==> src/rtl/score_accumulator_if.sv <==
`default_nettype none
// ============================================================================
// Module      : score_accumulator_if
// Description : Award handshake, BCD adder hookup and HUD outputs of the
//               score accumulator, grouped into one bundle.
// Revision    : 1.0 - initial release
// ============================================================================
interface score_accumulator_if;
    // Game-control side
    logic        new_game;
    logic        award_valid;
    logic [15:0] award_bcd;
    logic        award_ready;

    // External 4-digit BCD adder
    logic [15:0] add_a;
    logic [15:0] add_b;
    logic [15:0] add_s;
    logic        add_co;

    // HUD / status
    logic [15:0] score;
    logic [15:0] hiscore;
    logic        saturated;
    logic        busy;

    // Environment side: game logic plus the adder
    modport master (
        output new_game,
        output award_valid,
        output award_bcd,
        input  award_ready,
        input  add_a,
        input  add_b,
        output add_s,
        output add_co,
        input  score,
        input  hiscore,
        input  saturated,
        input  busy
    );

    // Accumulator side
    modport slave (
        input  new_game,
        input  award_valid,
        input  award_bcd,
        output award_ready,
        output add_a,
        output add_b,
        input  add_s,
        input  add_co,
        output score,
        output hiscore,
        output saturated,
        output busy
    );
endinterface
`default_nettype wire

==> src/rtl/score_accumulator.sv <==
`default_nettype none
// ============================================================================
// Module      : score_accumulator
// Description : Queues packed-BCD point awards, adds them one at a time to
//               the running score through an external combinational BCD
//               adder, saturates at SAT_VALUE on decimal overflow and keeps
//               the high score since reset.
// Revision    : 1.0 - initial release
// ============================================================================
module score_accumulator #(
    parameter int          FIFO_DEPTH = 4,        // power of two, >= 2
    parameter logic [15:0] SAT_VALUE  = 16'h9999
) (
    input  wire logic      Clk,
    input  wire logic      Reset,
    score_accumulator_if.slave bus
);

    localparam int                 c_ptr_w      = $clog2(FIFO_DEPTH);
    localparam logic [c_ptr_w:0]   c_full_count = (c_ptr_w + 1)'(FIFO_DEPTH);
    localparam logic [c_ptr_w:0]   c_count_one  = (c_ptr_w + 1)'(1);
    localparam logic [c_ptr_w-1:0] c_ptr_one    = c_ptr_w'(1);

    typedef enum logic [1:0] {
        S_IDLE = 2'd0,
        S_ADD  = 2'd1,
        S_CMP  = 2'd2
    } state_t;

    // ------------------------------------------------------------------
    // State
    // ------------------------------------------------------------------
    logic [15:0]        r_mem [FIFO_DEPTH];
    logic [c_ptr_w-1:0] r_rd_ptr;
    logic [c_ptr_w-1:0] r_wr_ptr;
    logic [c_ptr_w:0]   r_count;

    state_t             r_state;
    logic [15:0]        r_score;
    logic [15:0]        r_hiscore;
    logic [15:0]        r_award_q;
    logic               r_saturated;

    logic               w_full;
    logic               w_award_ok;
    logic               w_push;
    logic               w_pop;

    // True when every nibble of a packed BCD word is a decimal digit.
    function automatic logic bcd_ok(input logic [15:0] v);
        logic ok;
        ok = 1'b1;
        for (int i = 0; i < 4; i++) begin
            if (v[4*i +: 4] > 4'd9) begin
                ok = 1'b0;
            end
        end
        return ok;
    endfunction

    // ------------------------------------------------------------------
    // Queue control. Ready comes from the count at the start of the cycle,
    // so a full queue refuses a push even when the FSM pops that cycle.
    // Malformed awards still see ready and complete the handshake, they
    // simply never get written.
    // ------------------------------------------------------------------
    assign w_full     = (r_count == c_full_count);
    assign w_award_ok = bcd_ok(bus.award_bcd);
    assign w_push     = bus.award_valid && !w_full && w_award_ok && !bus.new_game;
    assign w_pop      = (r_state == S_IDLE) && (r_count != '0);

    // Award storage; contents are don't-care until written, so no reset.
    always_ff @(posedge Clk) begin
        if (w_push) begin
            r_mem[r_wr_ptr] <= bus.award_bcd;
        end
    end

    // Queue pointers and occupancy; new_game flushes like a reset.
    always_ff @(posedge Clk) begin
        if (Reset || bus.new_game) begin
            r_rd_ptr <= '0;
            r_wr_ptr <= '0;
            r_count  <= '0;
        end else begin
            if (w_push) begin
                r_wr_ptr <= r_wr_ptr + c_ptr_one;
            end
            if (w_pop) begin
                r_rd_ptr <= r_rd_ptr + c_ptr_one;
            end
            case ({w_push, w_pop})
                2'b10:   r_count <= r_count + c_count_one;
                2'b01:   r_count <= r_count - c_count_one;
                default: r_count <= r_count;
            endcase
        end
    end

    // ------------------------------------------------------------------
    // Three-cycle award FSM: pop -> add -> high-score compare.
    // The hiscore compare sits outside the new_game branch so that a
    // new_game landing in CMP still records the score it is about to clear.
    // ------------------------------------------------------------------
    always_ff @(posedge Clk) begin
        if (Reset) begin
            r_state     <= S_IDLE;
            r_score     <= '0;
            r_hiscore   <= '0;
            r_award_q   <= '0;
            r_saturated <= 1'b0;
        end else begin
            if ((r_state == S_CMP) && (r_score > r_hiscore)) begin
                r_hiscore <= r_score;
            end

            if (bus.new_game) begin
                r_state     <= S_IDLE;
                r_score     <= '0;
                r_award_q   <= '0;
                r_saturated <= 1'b0;
            end else begin
                case (r_state)
                    S_IDLE: begin
                        if (w_pop) begin
                            r_award_q <= r_mem[r_rd_ptr];
                            r_state   <= S_ADD;
                        end
                    end
                    S_ADD: begin
                        // Once clipped, awards are consumed without effect.
                        if (!r_saturated) begin
                            if (bus.add_co) begin
                                r_score     <= SAT_VALUE;
                                r_saturated <= 1'b1;
                            end else begin
                                r_score <= bus.add_s;
                            end
                        end
                        r_state <= S_CMP;
                    end
                    S_CMP: begin
                        r_state <= S_IDLE;
                    end
                    default: begin
                        r_state <= S_IDLE;
                    end
                endcase
            end
        end
    end

    // ------------------------------------------------------------------
    // Outputs: the adder always sees the live score and current award.
    // ------------------------------------------------------------------
    assign bus.award_ready = !w_full;
    assign bus.add_a       = r_score;
    assign bus.add_b       = r_award_q;
    assign bus.score       = r_score;
    assign bus.hiscore     = r_hiscore;
    assign bus.saturated   = r_saturated;
    assign bus.busy        = (r_state != S_IDLE) || (r_count != '0);

endmodule
`default_nettype wire
==> src/flat_wrapper.sv <==
// flat-port wrapper written by rule: the top's interface ports become plain ports
module score_accumulator_flat 
#(
    parameter int          FIFO_DEPTH = 4,                             
    parameter logic [15:0] SAT_VALUE  = 16'h9999
)
  (Clk, Reset, bus_new_game, bus_award_valid, bus_award_bcd, bus_award_ready, bus_add_a, bus_add_b, bus_add_s, bus_add_co, bus_score, bus_hiscore, bus_saturated, bus_busy);
  score_accumulator_if bus_i ();
  input  wire logic Clk;
  input  wire logic Reset;
  input wire logic [$bits(bus_i.new_game)-1:0] bus_new_game;
  input wire logic [$bits(bus_i.award_valid)-1:0] bus_award_valid;
  input wire logic [$bits(bus_i.award_bcd)-1:0] bus_award_bcd;
  output wire logic [$bits(bus_i.award_ready)-1:0] bus_award_ready;
  output wire logic [$bits(bus_i.add_a)-1:0] bus_add_a;
  output wire logic [$bits(bus_i.add_b)-1:0] bus_add_b;
  input wire logic [$bits(bus_i.add_s)-1:0] bus_add_s;
  input wire logic [$bits(bus_i.add_co)-1:0] bus_add_co;
  output wire logic [$bits(bus_i.score)-1:0] bus_score;
  output wire logic [$bits(bus_i.hiscore)-1:0] bus_hiscore;
  output wire logic [$bits(bus_i.saturated)-1:0] bus_saturated;
  output wire logic [$bits(bus_i.busy)-1:0] bus_busy;
  assign bus_i.new_game = bus_new_game;
  assign bus_i.award_valid = bus_award_valid;
  assign bus_i.award_bcd = bus_award_bcd;
  assign bus_award_ready = bus_i.award_ready;
  assign bus_add_a = bus_i.add_a;
  assign bus_add_b = bus_i.add_b;
  assign bus_i.add_s = bus_add_s;
  assign bus_i.add_co = bus_add_co;
  assign bus_score = bus_i.score;
  assign bus_hiscore = bus_i.hiscore;
  assign bus_saturated = bus_i.saturated;
  assign bus_busy = bus_i.busy;
  score_accumulator #(.FIFO_DEPTH(FIFO_DEPTH), .SAT_VALUE(SAT_VALUE)) u_core (.Clk(Clk), .Reset(Reset), .bus(bus_i));
endmodule
==> config.mk <==
export PLATFORM = asap7
export DESIGN_NAME = score_accumulator_flat
export DESIGN_NICKNAME = d
export VERILOG_FILES = /design/src/rtl/score_accumulator_if.sv /design/src/rtl/score_accumulator.sv /design/src/flat_wrapper.sv
export SDC_FILE = /design/constraint.sdc
export NUM_CORES = 1
export LEC_CHECK = 0
export BUFFER_PORTS_ARGS = -buffer_cell BUFx4_ASAP7_75t_R
export CAP_MARGIN = 20
export CORE_AREA = 1 1 13.3 13.5
export CORNER = TC
export DETAILED_ROUTE_END_ITERATION = 12
export DIE_AREA = 0 0 14.3 14.5
export HOLD_SLACK_MARGIN = 2.0
export PLACE_DENSITY_LB_ADDON = 0.2
export SLEW_MARGIN = 0
export SYNTH_ARGS = -nofsm -noshare
export SYNTH_HDL_FRONTEND = slang
export SYNTH_SLANG_ARGS = --single-unit
==> constraint.sdc <==
# times in ps, capacitances in fF
create_clock -name Clk -period 410 [get_ports Clk]
set_input_delay 82 -clock Clk [delete_from_list [all_inputs] [get_ports Clk]]
set_output_delay 82 -clock Clk [all_outputs]
set_load 5 [all_outputs]
After elaboration in Yosys (flattened, before gate mapping)
Memory sizes are Yosys's and may differ from the RTL's. A register that Yosys moved wholly into a read port is not among the register bits.
Index checks and enable logic that the tools add are counted.
- register bits after elaboration: 42
- RAM bits: 64
- input bits: 37
- output and inout bits: 67
- logic and storage cells: 52
- memories: 1
- memories (name ; depth ; width ; rd ports ; clocked after memory_dff ; wr ports ; RTL line ; RTL):
    u_core.r_mem ; 4 ; 16 ; 1 ; 1 ; 1 ; score_accumulator.sv:33 ; logic [15:0] r_mem [FIFO_DEPTH];
- add/sub/neg operators: 4
- order comparisons: 5
- eq/ne operators: 6
- multiplexer cells: 12
- bitwise logic cells: 1
- reductions and logical operators: 16
- operators by type and width (kind ; count):
    $gt 16x16->1 ; 1
    $gt 4x4->1 const B ; 4
    $mux 16 ; 1
    $mux 1 ; 8
    $pmux 3 s2 ; 1
    $logic_and 1x1->1 ; 5
    $add 2x1->2 const B ; 2
    $eq 2x1->1 const B ; 2
    $eq 2x2->1 const B ; 2
    $pmux 2 s2 ; 1
    $reduce_and 2->1 ; 2
    $reduce_bool 2->1 ; 2
    $add 3x1->3 const B ; 1
    $eq 3x3->1 const B ; 1
    $reduce_bool 3->1 ; 1
    $sub 3x1->3 const B ; 1
    $logic_not 1->1 ; 2
    $logic_not 2->1 ; 1
    $logic_or 1x1->1 ; 2
    $mux 2 ; 1
    $ne 2x1->1 const B ; 1
    $reduce_or 2->1 ; 1
    $not 1->1 ; 1

Longest topological paths before layout
Gate-level depths: netlist (run 1).
- depth after elaboration: 9
- depth in mapped cells: 10
- mapped depth without buffers: 7

Least setup slack after synthesis (run 1)
Ideal clock, no wire load.
- path type: register to register
- from: register u_core.r_count[0]
- to: memory u_core.r_mem[3][11]
- setup time: 18.0 ps
- arrival: 316.0 ps
- data required time: 392.0 ps
- setup slack: 76.1 ps
- cell stages (with the launch flop): 11
- path buffers: 3
- period minus slack after synthesis: 333.9 ps
- cell sequence: DFFHQNx1 -> AND2x2 -> NAND2x2 -> AND4x1 -> BUFx3 -> INVx2 -> OR3x1 -> BUFx2 -> BUFx3 -> NAND2x1 -> OA21x2
- longest elaborated chain between the ends: 7
- RTL lines (item ; RTL line ; RTL):
    start, declared ; score_accumulator.sv:36 ; logic [c_ptr_w:0] r_count;
    start signal, assigned ; score_accumulator.sv:93 ; 2'b10: r_count <= r_count + c_count_one;
    start signal, assigned ; score_accumulator.sv:94 ; 2'b01: r_count <= r_count - c_count_one;
    start signal, assigned ; score_accumulator.sv:95 ; default: r_count <= r_count;
    $eq 3x3->1 ; score_accumulator.sv:67 ; assign w_full = (r_count == c_full_count);
    $logic_not 1->1 ; -- ;
    via bus_award_ready ; flat_wrapper.sv:14 ; output wire logic [$bits(bus_i.award_ready)-1:0] bus_award_ready;
    $logic_and 1x1->1 (3 in a row) ; score_accumulator.sv:69 ; assign w_push = bus.award_valid && !w_full && w_award_ok && !bus.new_game;
    $mux 1 ; score_accumulator.sv:74 ; if (w_push) begin
    $mux 1 (not written as such) ; score_accumulator.sv:75 ; r_mem[r_wr_ptr] <= bus.award_bcd;
    end, declared ; score_accumulator.sv:33 ;
The timed path passes the listed nets, and every way through them passes these cells.

Worst setup path after layout (run 1)
- from: register u_core.r_hiscore[13], in the netlist u_core.bus.hiscore[13]
- to: register u_core.r_hiscore[2], in the netlist u_core.bus.hiscore[2]
- longest elaborated chain between the ends: 2
- RTL lines (item ; RTL line ; RTL):
    start, declared ; score_accumulator.sv:40 ; logic [15:0] r_hiscore;
    start signal, assigned ; score_accumulator.sv:114 ; r_hiscore <= r_score;
    $gt 16x16->1 ; score_accumulator.sv:113 ; if ((r_state == S_CMP) && (r_score > r_hiscore)) begin
    $logic_and 1x1->1 ; score_accumulator.sv:113 ;
No other way between the ends.
A chain may end at the register's enable or synchronous reset.

==> results.md, run 1 <==
- Core area: 152 um^2
- R2R cell count: 7
- Fin. Hold Viols: 0
- Status: finished, final reports clean
- Total number of vias: 6124
- Finish-stage setup viols: 0
- Cell with the largest stage delay on the worst path: DFFHQNx1
- PostCTS Resize Cnt: 0
- Synth warnings: 1
- Total GRT Usage: 10.6%
- Row cnt: 46
- Ports: 104
- Die height: between 10 and 15 um
- P per Cell Area: 13000 nW/um^2
- M2 Use GR: 23.2%
- Worst Path Buf+Inv: 0
- Grt M4 use: 3.13%
- First DRT Iteration DRCs: 84
- Cts bufs inserted: 17
- Setup Buffers After CTS: 0
- Total Power: approximately 1.3 mW
- Drt total wl: 1.78 mm
- Yosys cell types: 32
- WS Path Type: register to register
- Area of the multi-input gates: 42.2 um^2
- Measured slew at the worst slew-check pin: roughly 180 ps
- GR Layer Usage M3: between 20% and 30%
- WHS Endpoint: u_core.r_mem[0][8]
- Antenna Cells: 0
- Clock sink count: 122
- Max Fclk: 2.75 GHz
- CP Capture Type: register
- Largest net degree at the start of global routing: 39
- Register area: ~36 um^2
- Final Critical Period: 363 ps
- Routed wire length per instance: 2.09 um
- Gr busiest metal: M2
- Root buffer cell: BUFx4
- Post-Synthesis Cells: 666
- Reg2Reg Setup Slack: 47 ps
- Req. time, crit path: 479 ps
- Die Outline Area: just over 200 um^2
- # hold bufs at CTS: 0
- Period utilization: 88.6%
- Drt pass-1 iters: 3
- CP Launch Type: register
- Initial Util: 56.6%
- TritonCTS clock tree: done
- Die X: between 10 and 15 um
- Max VDD drop: 0.00416 V
- Clock transition at path regs: 15 ps
- Clk_skew: ~5 ps
- R2R Path End: u_core.bus.hiscore[2]
- R2R Path Start: u_core.bus.hiscore[13]
- Final GP Congestion: 0.550
- Count of buffers from port buffering: ~100
- Post-route ant nets: 0
- Worst EP arrival: 432 ps
- Vias in the first global route: 5648
- Share of layout cells above drive strength 1: 44.9%
- Cell chain of the critical path: XOR2x1 > OR4x1 > OR4x1 > AND3x1 > AO21x1 > NOR2x2 > AOI211x1
- Synthesized cell area: 86.1 um^2
- Seq/Total Area, Yosys: about 41%
- Clock buffer depth: 2
- Grt ovf: 0
- Synthesized flop and latch total: 122
- Drt drc: 0
- Crit Path Max Fanout: 16
- H-tree levels: 4
- Vias per std cell: ~7
- Final HPWL from detailed placement: 1.25 mm
- Setup TNS: 0 ps
- Global-route wire length before repair: 2.83 mm
- Avg Cell Area, Syn: 0.129 um^2
- Crit path max-delay family: simple AND/OR/NAND/NOR gates
- Area Overhead vs Synth: 18.9%
- Final net count: 781
- Worst-skew pair later-pin latency: 83 ps
- CP most frequent cell: OR4x1
- RSZ-0062 raised after global routing: no
- WHS Path Cells: 2
- HP Class: input pin to register
- Slew Viols, Final: 0
- Max Cap Viol: 0
- Synthesized net count: 703
- Worst slew margin: around 43%
- LEAKAGE: between 100 and 150 nW
- Hold Startpoint: bus_award_bcd[8]
- Fillers: 785
- Max stage delay on crit path: 68 ps
==> synthesized netlist by cell type <==
master | instances | area [um^2]
XOR2x1 | 1 | 0.175
OA21x2 | 92 | 9.39
AND4x1 | 20 | 2.04
BUFx6f | 1 | 0.146
OR3x1 | 24 | 2.10
NAND2x2 | 1 | 0.146
OR4x1 | 3 | 0.306
BUFx2 | 51 | 3.72
OA211x2 | 39 | 4.55
XNOR2x2 | 7 | 1.12
AOI21x1 | 1 | 0.117
OAI21x1 | 11 | 1.28
NAND2x1 | 74 | 6.47
OR5x1 | 1 | 0.117
AND2x2 | 34 | 2.97
AND3x1 | 13 | 1.14
AOI22x1 | 5 | 0.729
NOR2x2 | 1 | 0.146
AOI211x1 | 17 | 2.97
AO221x1 | 4 | 0.583
INVx1 | 84 | 3.67
DFFHQNx1 | 122 | 35.6
INVx2 | 1 | 0.0583
AO21x1 | 28 | 2.45
MAJx2 | 1 | 0.131
XOR2x2 | 13 | 2.08
AND4x2 | 1 | 0.117
BUFx4f | 1 | 0.117
NOR2x1 | 4 | 0.350
BUFx12f | 1 | 0.262
AO22x1 | 5 | 0.656
BUFx3 | 5 | 0.437
==> metal layers <==
layer,vias to the layer above,wire (um)
M4,66,159
M3,347,894
M1,2384,-
M7,-,0
M5,0,51
M6,0,0
M2,3327,669
==> sequential cells by signal, indices dropped and copies added, names as in the netlist <==
name                  count
u_core.r_state            2
u_core.bus.add_b         16
u_core.r_count            3
u_core.bus.saturated      1
u_core.r_mem             64
u_core.r_wr_ptr           2
u_core.r_rd_ptr           2
u_core.bus.hiscore       16
u_core.bus.add_a         16
==> area by class of cell <==
type | instances | share of cell area, %
Sequential cell | 122 | 34.7
Multi-Input combinational cell | 400 | 41.2
Timing Repair Buffer | 118 | 11.6
Tap cell | 92 | 2.62
Clock buffer | 28 | 5.91
Inverter | 85 | 3.65
Clock inverter | 4 | 0.313
==> how the worst max path moves through the flow <==
stage                           startpoint                      to  slack [ps]  cells after the start
floorplan                u_core.r_count[0]     u_core.r_mem[3][11]          76                     10
global placement         bus_award_bcd[13]     u_core.r_mem[3][13]          57                      9
detailed placement       bus_award_bcd[13]     u_core.r_mem[3][11]          53                      9
CTS                 u_core.bus.hiscore[13]   u_core.bus.hiscore[2]          50                      7
global route        u_core.bus.hiscore[13]  u_core.bus.hiscore[10]          32                      7
finish              u_core.bus.hiscore[13]   u_core.bus.hiscore[2]          47                      7
==> logic make-up (layout without fill, tap and decap cells) <==
kind of cell	count (synthesis)	count (layout)	share of synthesized area [%]
fa+ha+maj	1	1	0.152
compound gates	202	202	26.4
simple gates	176	176	18.5
xor+xnor	21	21	3.93
flops	122	122	41.3
buf+inv	144	235	9.77
==> report_power, final <==
part	leakage [nW]	internal, mW	switching, mW
registers	26.6	0.424	0.0293
logic	77.2	0.213	0.200
clock network	9.48	0.311	0.152
total	113	0.948	0.381
==> layout by cell type (no fill, tap or decap) <==
master	netlist	layout
AND2x2	34	34
AND3x1	13	13
AND4x1	20	20
AND4x2	1	1
AO21x1	28	28
AO221x1	4	4
AO22x1	5	5
AOI211x1	17	17
AOI21x1	1	1
AOI22x1	5	5
BUFx10	0	21
BUFx24	0	3
BUFx3	5	14
BUFx4	0	104
BUFx4f	1	3
BUFx6f	1	1
DFFHQNx1	122	122
INVx1	84	84
INVx2	1	1
INVx3	0	3
INVx5	0	1
MAJx2	1	1
NAND2x1	74	74
NAND2x2	1	1
NOR2x1	4	4
NOR2x2	1	1
OA211x2	39	39
OA21x2	92	92
OAI21x1	11	11
OR3x1	24	24
OR4x1	3	3
OR5x1	1	1
XNOR2x2	7	7
XOR2x1	1	1
XOR2x2	13	13
==> per-stage QoR <==
| step | cells | setup slack (ps) | hold WS [ps] | instance area [um^2] | util [%] |
|---|---|---|---|---|---|
| 2_1_floorplan | 666 | 76.1 | 59.5 | 86.1 | - |
| 3_3_place_gp | 817 | 57.4 | 62.7 | 96.0 | 63.1 |
| 3_5_place_dp | 817 | 53.0 | 61.5 | 96.0 | 63.1 |
| 4_1_cts | 849 | 49.7 | 31.7 | 102 | 67.3 |
| 5_1_grt | 849 | 31.9 | 28.4 | 102 | 67.3 |
| 6_report | 849 | 46.8 | 33.5 | 102 | 67.3 |
No activity file was read; power rests on OpenSTA's default activity.
==> run 2, diff against run 1 <==
--- a/config.mk
+++ b/config.mk
@@ -7,10 +7,11 @@
 export LEC_CHECK = 0
 export BUFFER_PORTS_ARGS = -buffer_cell BUFx4_ASAP7_75t_R
 export CAP_MARGIN = 20
-export CORE_AREA = 1 1 13.3 13.5
+export CORE_AREA = 1 1 13.2 13.4
 export CORNER = TC
+export CTS_BUF_LIST = BUFx8_ASAP7_75t_R
 export DETAILED_ROUTE_END_ITERATION = 12
-export DIE_AREA = 0 0 14.3 14.5
+export DIE_AREA = 0 0 14.2 14.4
 export HOLD_SLACK_MARGIN = 2.0
 export PLACE_DENSITY_LB_ADDON = 0.2
 export SLEW_MARGIN = 0
==> run 2 against run 1 <==
Setup slack gained 1.1 ps. Highest routed layer unchanged. Sequential power hardly changed. Total power down 11%. Largest cell class unchanged. Critical endpoint is now u_core.bus.hiscore[6]. Sequential share of layout area grew 0.58 points.
==> results.md, run 2 (synthesis gave the netlist of run 1 again) <==
- Core area: 148 um^2
- Part of the power in combinational logic: between 30% and 40%
- Ports: ~100
- Req. time, crit path: 460 ps
- Finished Layout Cells: 849
- Biggest register: u_core.r_mem
- Grt ovf: 0
- Share of layout cells above drive strength 1: between 40% and 50%
- R2R Path End: u_core.bus.hiscore[6]
- Pint: 0.819 mW
- M4 wire len: 157 um
- PostCTS Resize Cnt: 0
- Switch share: 31.0%
- Status: finished, final reports clean
- CP Launch Type: register
- Period utilization: just under 90%
- Crit Path Max Fanout: 16
- Total number of vias: 6049
- Worst slew margin: 43.3%
- Setup TNS: 0 ps
- Reg2Reg Setup Slack: 48 ps
- Die height: 14.4 um
- Max VDD drop: 0.00345 V
- Setup Buffers After CTS: 0
- Max Cap Viol: 0
- Cts bufs inserted: 17
- R2R Path Start: u_core.bus.add_a[15]
- Final GP Congestion: 0.534
- Clock power share: 27.3%
- First DRT Iteration DRCs: 109
- Clock sink count: 122
- Final net count: 783
- Die Outline Area: 204 um^2
- M3 WL: 891 um
- Area after DPL: 96.2 um^2
- Post-route ant nets: 0
- Total GRT Usage: 10.6%
- Routed wire length per instance: ~2.0 um
- Worst EP arrival: 412 ps
- P per Cell Area: 11800 nW/um^2
- Wl on M2: 630 um
- Final worst slack: approximately 48 ps
- Clock buffer depth: 2
- Final HPWL from detailed placement: 1.23 mm
- Most frequent cells in the layout: DFFHQNx1 (122), BUFx4 (103), OA21x2 (92)
- Clk_skew: ~4.6 ps
- Switch Pwr: 0.368 mW
- Max Fclk: between 2 and 3 GHz
- Vias in the first global route: 5760
- Antenna Cells: 0
- Reg power frac: a little under two fifths
- Clock transition at path regs: 16 ps
- Most common cell after layout, fill and taps aside: DFFHQNx1
- LEAKAGE: 110 nW
- Count of buffers from port buffering: a little over 100
- CP Capture Type: register
- Measured slew at the worst slew-check pin: between 150 and 200 ps
- Die X: between 10 and 15 um
- Area Overhead vs Synth: 16.9%
- Fillers: 782
- RSZ-0062 raised after global routing: no
- Fin. Hold Viols: 0
- # hold bufs at CTS: 0
- Row cnt: 45
- TritonCTS clock tree: done
- HP Class: input pin to register
- Drt pass-1 iters: 3
- Slew Viols, Final: 0
- Drt drc: 0
- Initial Util: between 50% and 60%
- Max reg flops: 64
- Place WS: 58.9 ps
- R2R cell count: 7
- Final Critical Period: 362 ps
- Post-placement cell count: 817
- Largest net degree at the start of global routing: 39
- Post-route cell area: 101 um^2
- Global-route wire length before repair: 2.77 mm
- H-tree levels: 4
- CP Capture Point: u_core.bus.hiscore[6]
- Finish-stage setup viols: 0
- Drt total wl: 1.73 mm
- Crit path launch: u_core.bus.add_a[15]
- Vias per std cell: a little over 7
- Worst-skew pair later-pin latency: 62 ps
- WS Path Type: register to register
- Root buffer cell: BUFx8
## run 2: cell types whose count changed in the layout (fill, tap and decap cells not counted)
cell / change
INVx3: +2
INVx5: -1
BUFx8: +21
BUFx3: +1
BUFx4f: -3
BUFx4: -1
INVx4: +5
BUFx6f: +1
BUFx24: -3
INVx1: +1
BUFx10: -21
## run 2: layer usage
layer / global-route usage [%] / up-vias / part of all wire (%)
M5: 3.22 / 0 / 3.0
M2: 22.7 / 3249 / 36
M4: 3.23 / 67 / 9.1
M7: 0 / - / 0
M1: - / 2388 / -
M6: 0 / 0 / 0
M3: 22.5 / 345 / 51
## run 2: metrics by stage
step	util (%)	total power, mW	hold WS, ps
after floorplan	-	0.796	59.5
after global placement	65.2	0.873	61.4
after detailed placement	65.2	0.876	62.4
after CTS	68.2	1.19	52.9
after global routing	68.2	1.22	49.7
final	68.2	1.19	53.6
## run 2: layout make-up
class | instances | area, um^2 | area share [%]
clock buffer | 21 | 3.67 | 3.65
tap | 90 | 2.62 | 2.61
multi-input combinational | 400 | 42.2 | 41.8
timing repair buffer | 120 | 12.1 | 12.0
clock inverter | 11 | 0.846 | 0.840
sequential | 122 | 35.6 | 35.3
inverter | 85 | 3.73 | 3.71
## run 2: how the worst min path moves through the flow
stage / startpoint / to / depth (start not counted)
after floorplan: u_core.bus.add_a[8] / u_core.bus.hiscore[8] / 1
after global placement: u_core.bus.add_a[8] / u_core.bus.hiscore[8] / 1
after detailed placement: u_core.bus.add_a[8] / u_core.bus.hiscore[8] / 1
after CTS: bus_award_bcd[12] / u_core.r_mem[1][12] / 2
after global routing: bus_award_bcd[12] / u_core.r_mem[1][12] / 2
final: bus_award_bcd[10] / u_core.r_mem[1][10] / 2
## run 2: power groups by stage
| stage | combinational (mW) | sequential [mW] | clock, mW |
|---|---|---|---|
| 6_report | 0.410 | 0.453 | 0.325 |
| 5_1_grt | 0.428 | 0.455 | 0.339 |
| 4_1_cts | 0.413 | 0.453 | 0.328 |
| 3_5_place_dp | 0.411 | 0.464 | 0 |
| 3_3_place_gp | 0.409 | 0.464 | 0 |
| 2_1_floorplan | 0.336 | 0.460 | 0 |
## run 2: critical path: stages (launching register included)
cell      delay [ps]
DFFHQNx1          68
XOR2x2            37
OR4x1             36
OR4x1             45
AND3x1            22
AO21x1            43
NOR2x2            56
AOI211x1          37
==> run 3, diff against run 2 <==
--- a/config.mk
+++ b/config.mk
@@ -7,11 +7,11 @@
 export LEC_CHECK = 0
 export BUFFER_PORTS_ARGS = -buffer_cell BUFx4_ASAP7_75t_R
 export CAP_MARGIN = 20
-export CORE_AREA = 1 1 13.2 13.4
+export CORE_AREA = 1 1 18.2 9.9
 export CORNER = TC
 export CTS_BUF_LIST = BUFx8_ASAP7_75t_R
 export DETAILED_ROUTE_END_ITERATION = 12
-export DIE_AREA = 0 0 14.2 14.4
+export DIE_AREA = 0 0 19.2 10.9
 export HOLD_SLACK_MARGIN = 2.0
 export PLACE_DENSITY_LB_ADDON = 0.2
 export SLEW_MARGIN = 0
==> run 3 against run 2 <==
Clock power down 3%. Sequential share of layout area up 0.47 points. Critical path type unchanged. Hold slack got worse by 0.91 ps. Design area decreased by 1.3%. Die area increased by 2.3%. Largest power group unchanged. Sequential power barely moved.
==> results.md, run 3 (synthesis gave the netlist of run 1 again) <==
- Req. time, crit path: 459 ps
- H-tree levels: 4
- # hold bufs at CTS: 0
- Grt ovf: 0
- Max Fclk: 2.71 GHz
- Pint: 0.804 mW
- Measured slew at the worst slew-check pin: 182 ps
- CP Capture Type: register
- Root buffer cell: BUFx8
- Clk_skew: 4.82 ps
- Place WS: 53.5 ps
- Max Cap Viol: 0
- Clock power share: 26.6%
- Part of the power in combinational logic: 35.1%
- Max VDD drop: 0.00442 V
- Drt total wl: 1.86 mm
- Max reg flops: 64
- CP Launch Type: register
- Most frequent cells in the layout: DFFHQNx1 (122), BUFx4 (103), OA21x2 (92)
- Ports: 104
- Slew Viols, Final: 0
- Final HPWL from detailed placement: 1.34 mm
- TritonCTS clock tree: done
- Die Outline Area: between 200 and 250 um^2
- Area of the multi-input gates: 42.2 um^2
- Reg power frac: between 30% and 40%
- Drt pass-1 iters: 4
- Clock transition at path regs: 17 ps
- First DRT Iteration DRCs: 124
- Register area: approximately 36 um^2
- Finish-stage setup viols: 0
- Finished Layout Cells: ~800
- Initial Util: between 50 and 60%
- Global-route wire length before repair: 2.89 mm
- HP Class: input pin to register
- Hold_ws: roughly 53 ps
- Row cnt: 32
- Biggest register: u_core.r_mem
- Most common cell after layout, fill and taps aside: DFFHQNx1
- RSZ-0062 raised after global routing: no
- Cts bufs inserted: 17
- Crit Path Max Fanout: 16
- Fin. Hold Viols: 0
- Setup Buffers After CTS: 0
- Switch Pwr: about 0.38 mW
- Total GRT Usage: 10.9%
- Antenna Cells: 0
- Final Critical Period: 368 ps
- Worst EP arrival: around 420 ps
- Period utilization: 89.8%
- P per Cell Area: approximately 12000 nW/um^2
- Core area: 148 um^2
- Count of buffers from port buffering: 103
- Die X: about 19 um
- Fillers: approximately 760
- Largest net degree at the start of global routing: 39
- Final worst slack: 41.7 ps
- Post-placement cell count: 788
- Clock buffer depth: 2
- Status: finished, final reports clean
- LEAKAGE: 109 nW
- Area Overhead vs Synth: 15.4%
- Final net count: 780
- Setup TNS: 0 ps
- Post-route ant nets: 0
- WS Path Type: register to register
- Final GP Congestion: 0.578
- Drt drc: 0
- Clock sink count: 122
- Total number of vias: 6342
- Vias in the first global route: 5639
- Final Util: 67.0%
- Routed wire length per instance: 2.27 um
- Share of layout cells above drive strength 1: between 40% and 50%
- PostCTS Resize Cnt: 0
- Switch share: 31.9%
- Worst-skew pair later-pin latency: 62 ps
- Vias per std cell: 7.73
- Die height: around 11 um
- Worst slew margin: a little over two fifths
run 3: power by group through the flow:
stage,Sequential (mW),Clock (mW),Combinational (mW)
2_1_floorplan,0.460,0,0.336
3_3_place_gp,0.463,0,0.411
3_5_place_dp,0.464,0,0.415
4_1_cts,0.453,0.315,0.416
5_1_grt,0.454,0.328,0.433
6_report,0.452,0.314,0.414
run 3: cell type report:
class | count | share of cell area [%]
clock inverter | 13 | 0.953
inverter | 85 | 3.76
clock buffer | 19 | 3.34
tap | 64 | 1.88
multi-input combinational | 400 | 42.4
timing repair buffer | 117 | 11.9
sequential | 122 | 35.8
run 3: layer usage:
layer  global-route usage [%]  wire, um  vias up
M1                          -         -     2382
M2                       29.3       795     3409
M3                       17.5       748      471
M4                       3.96       256       80
M5                       3.14        59        0
M6                          0         0        0
M7                          0         0        -
run 3: metrics by stage:
| step | cell area (um^2) | power, mW |
|---|---|---|
| floorplan | 86.1 | 0.796 |
| global placement | 95.1 | 0.874 |
| detailed placement | 95.1 | 0.879 |
| CTS | 99.4 | 1.18 |
| global route | 99.4 | 1.22 |
| finish | 99.4 | 1.18 |
run 3: path summary, 6_finish.rpt:
| check | start | to | slack (ps) | cells after the start |
|---|---|---|---|---|
| max | u_core.bus.hiscore[13] | u_core.bus.hiscore[8] | 42 | 7 |
| min | bus_award_bcd[12] | u_core.r_mem[1][12] | 53 | 2 |
| max reg2reg | u_core.bus.hiscore[13] | u_core.bus.hiscore[8] | 42 | 7 |
| min reg2reg | u_core.bus.add_a[4] | u_core.bus.hiscore[4] | 64 | 1 |
run 3: critical path: stages, from the launching register on:
cell,delay [ps]
DFFHQNx1,68
XOR2x1,32
OR4x1,42
OR4x1,45
AND3x1,22
AO21x1,47
NOR2x2,59
AOI211x1,36
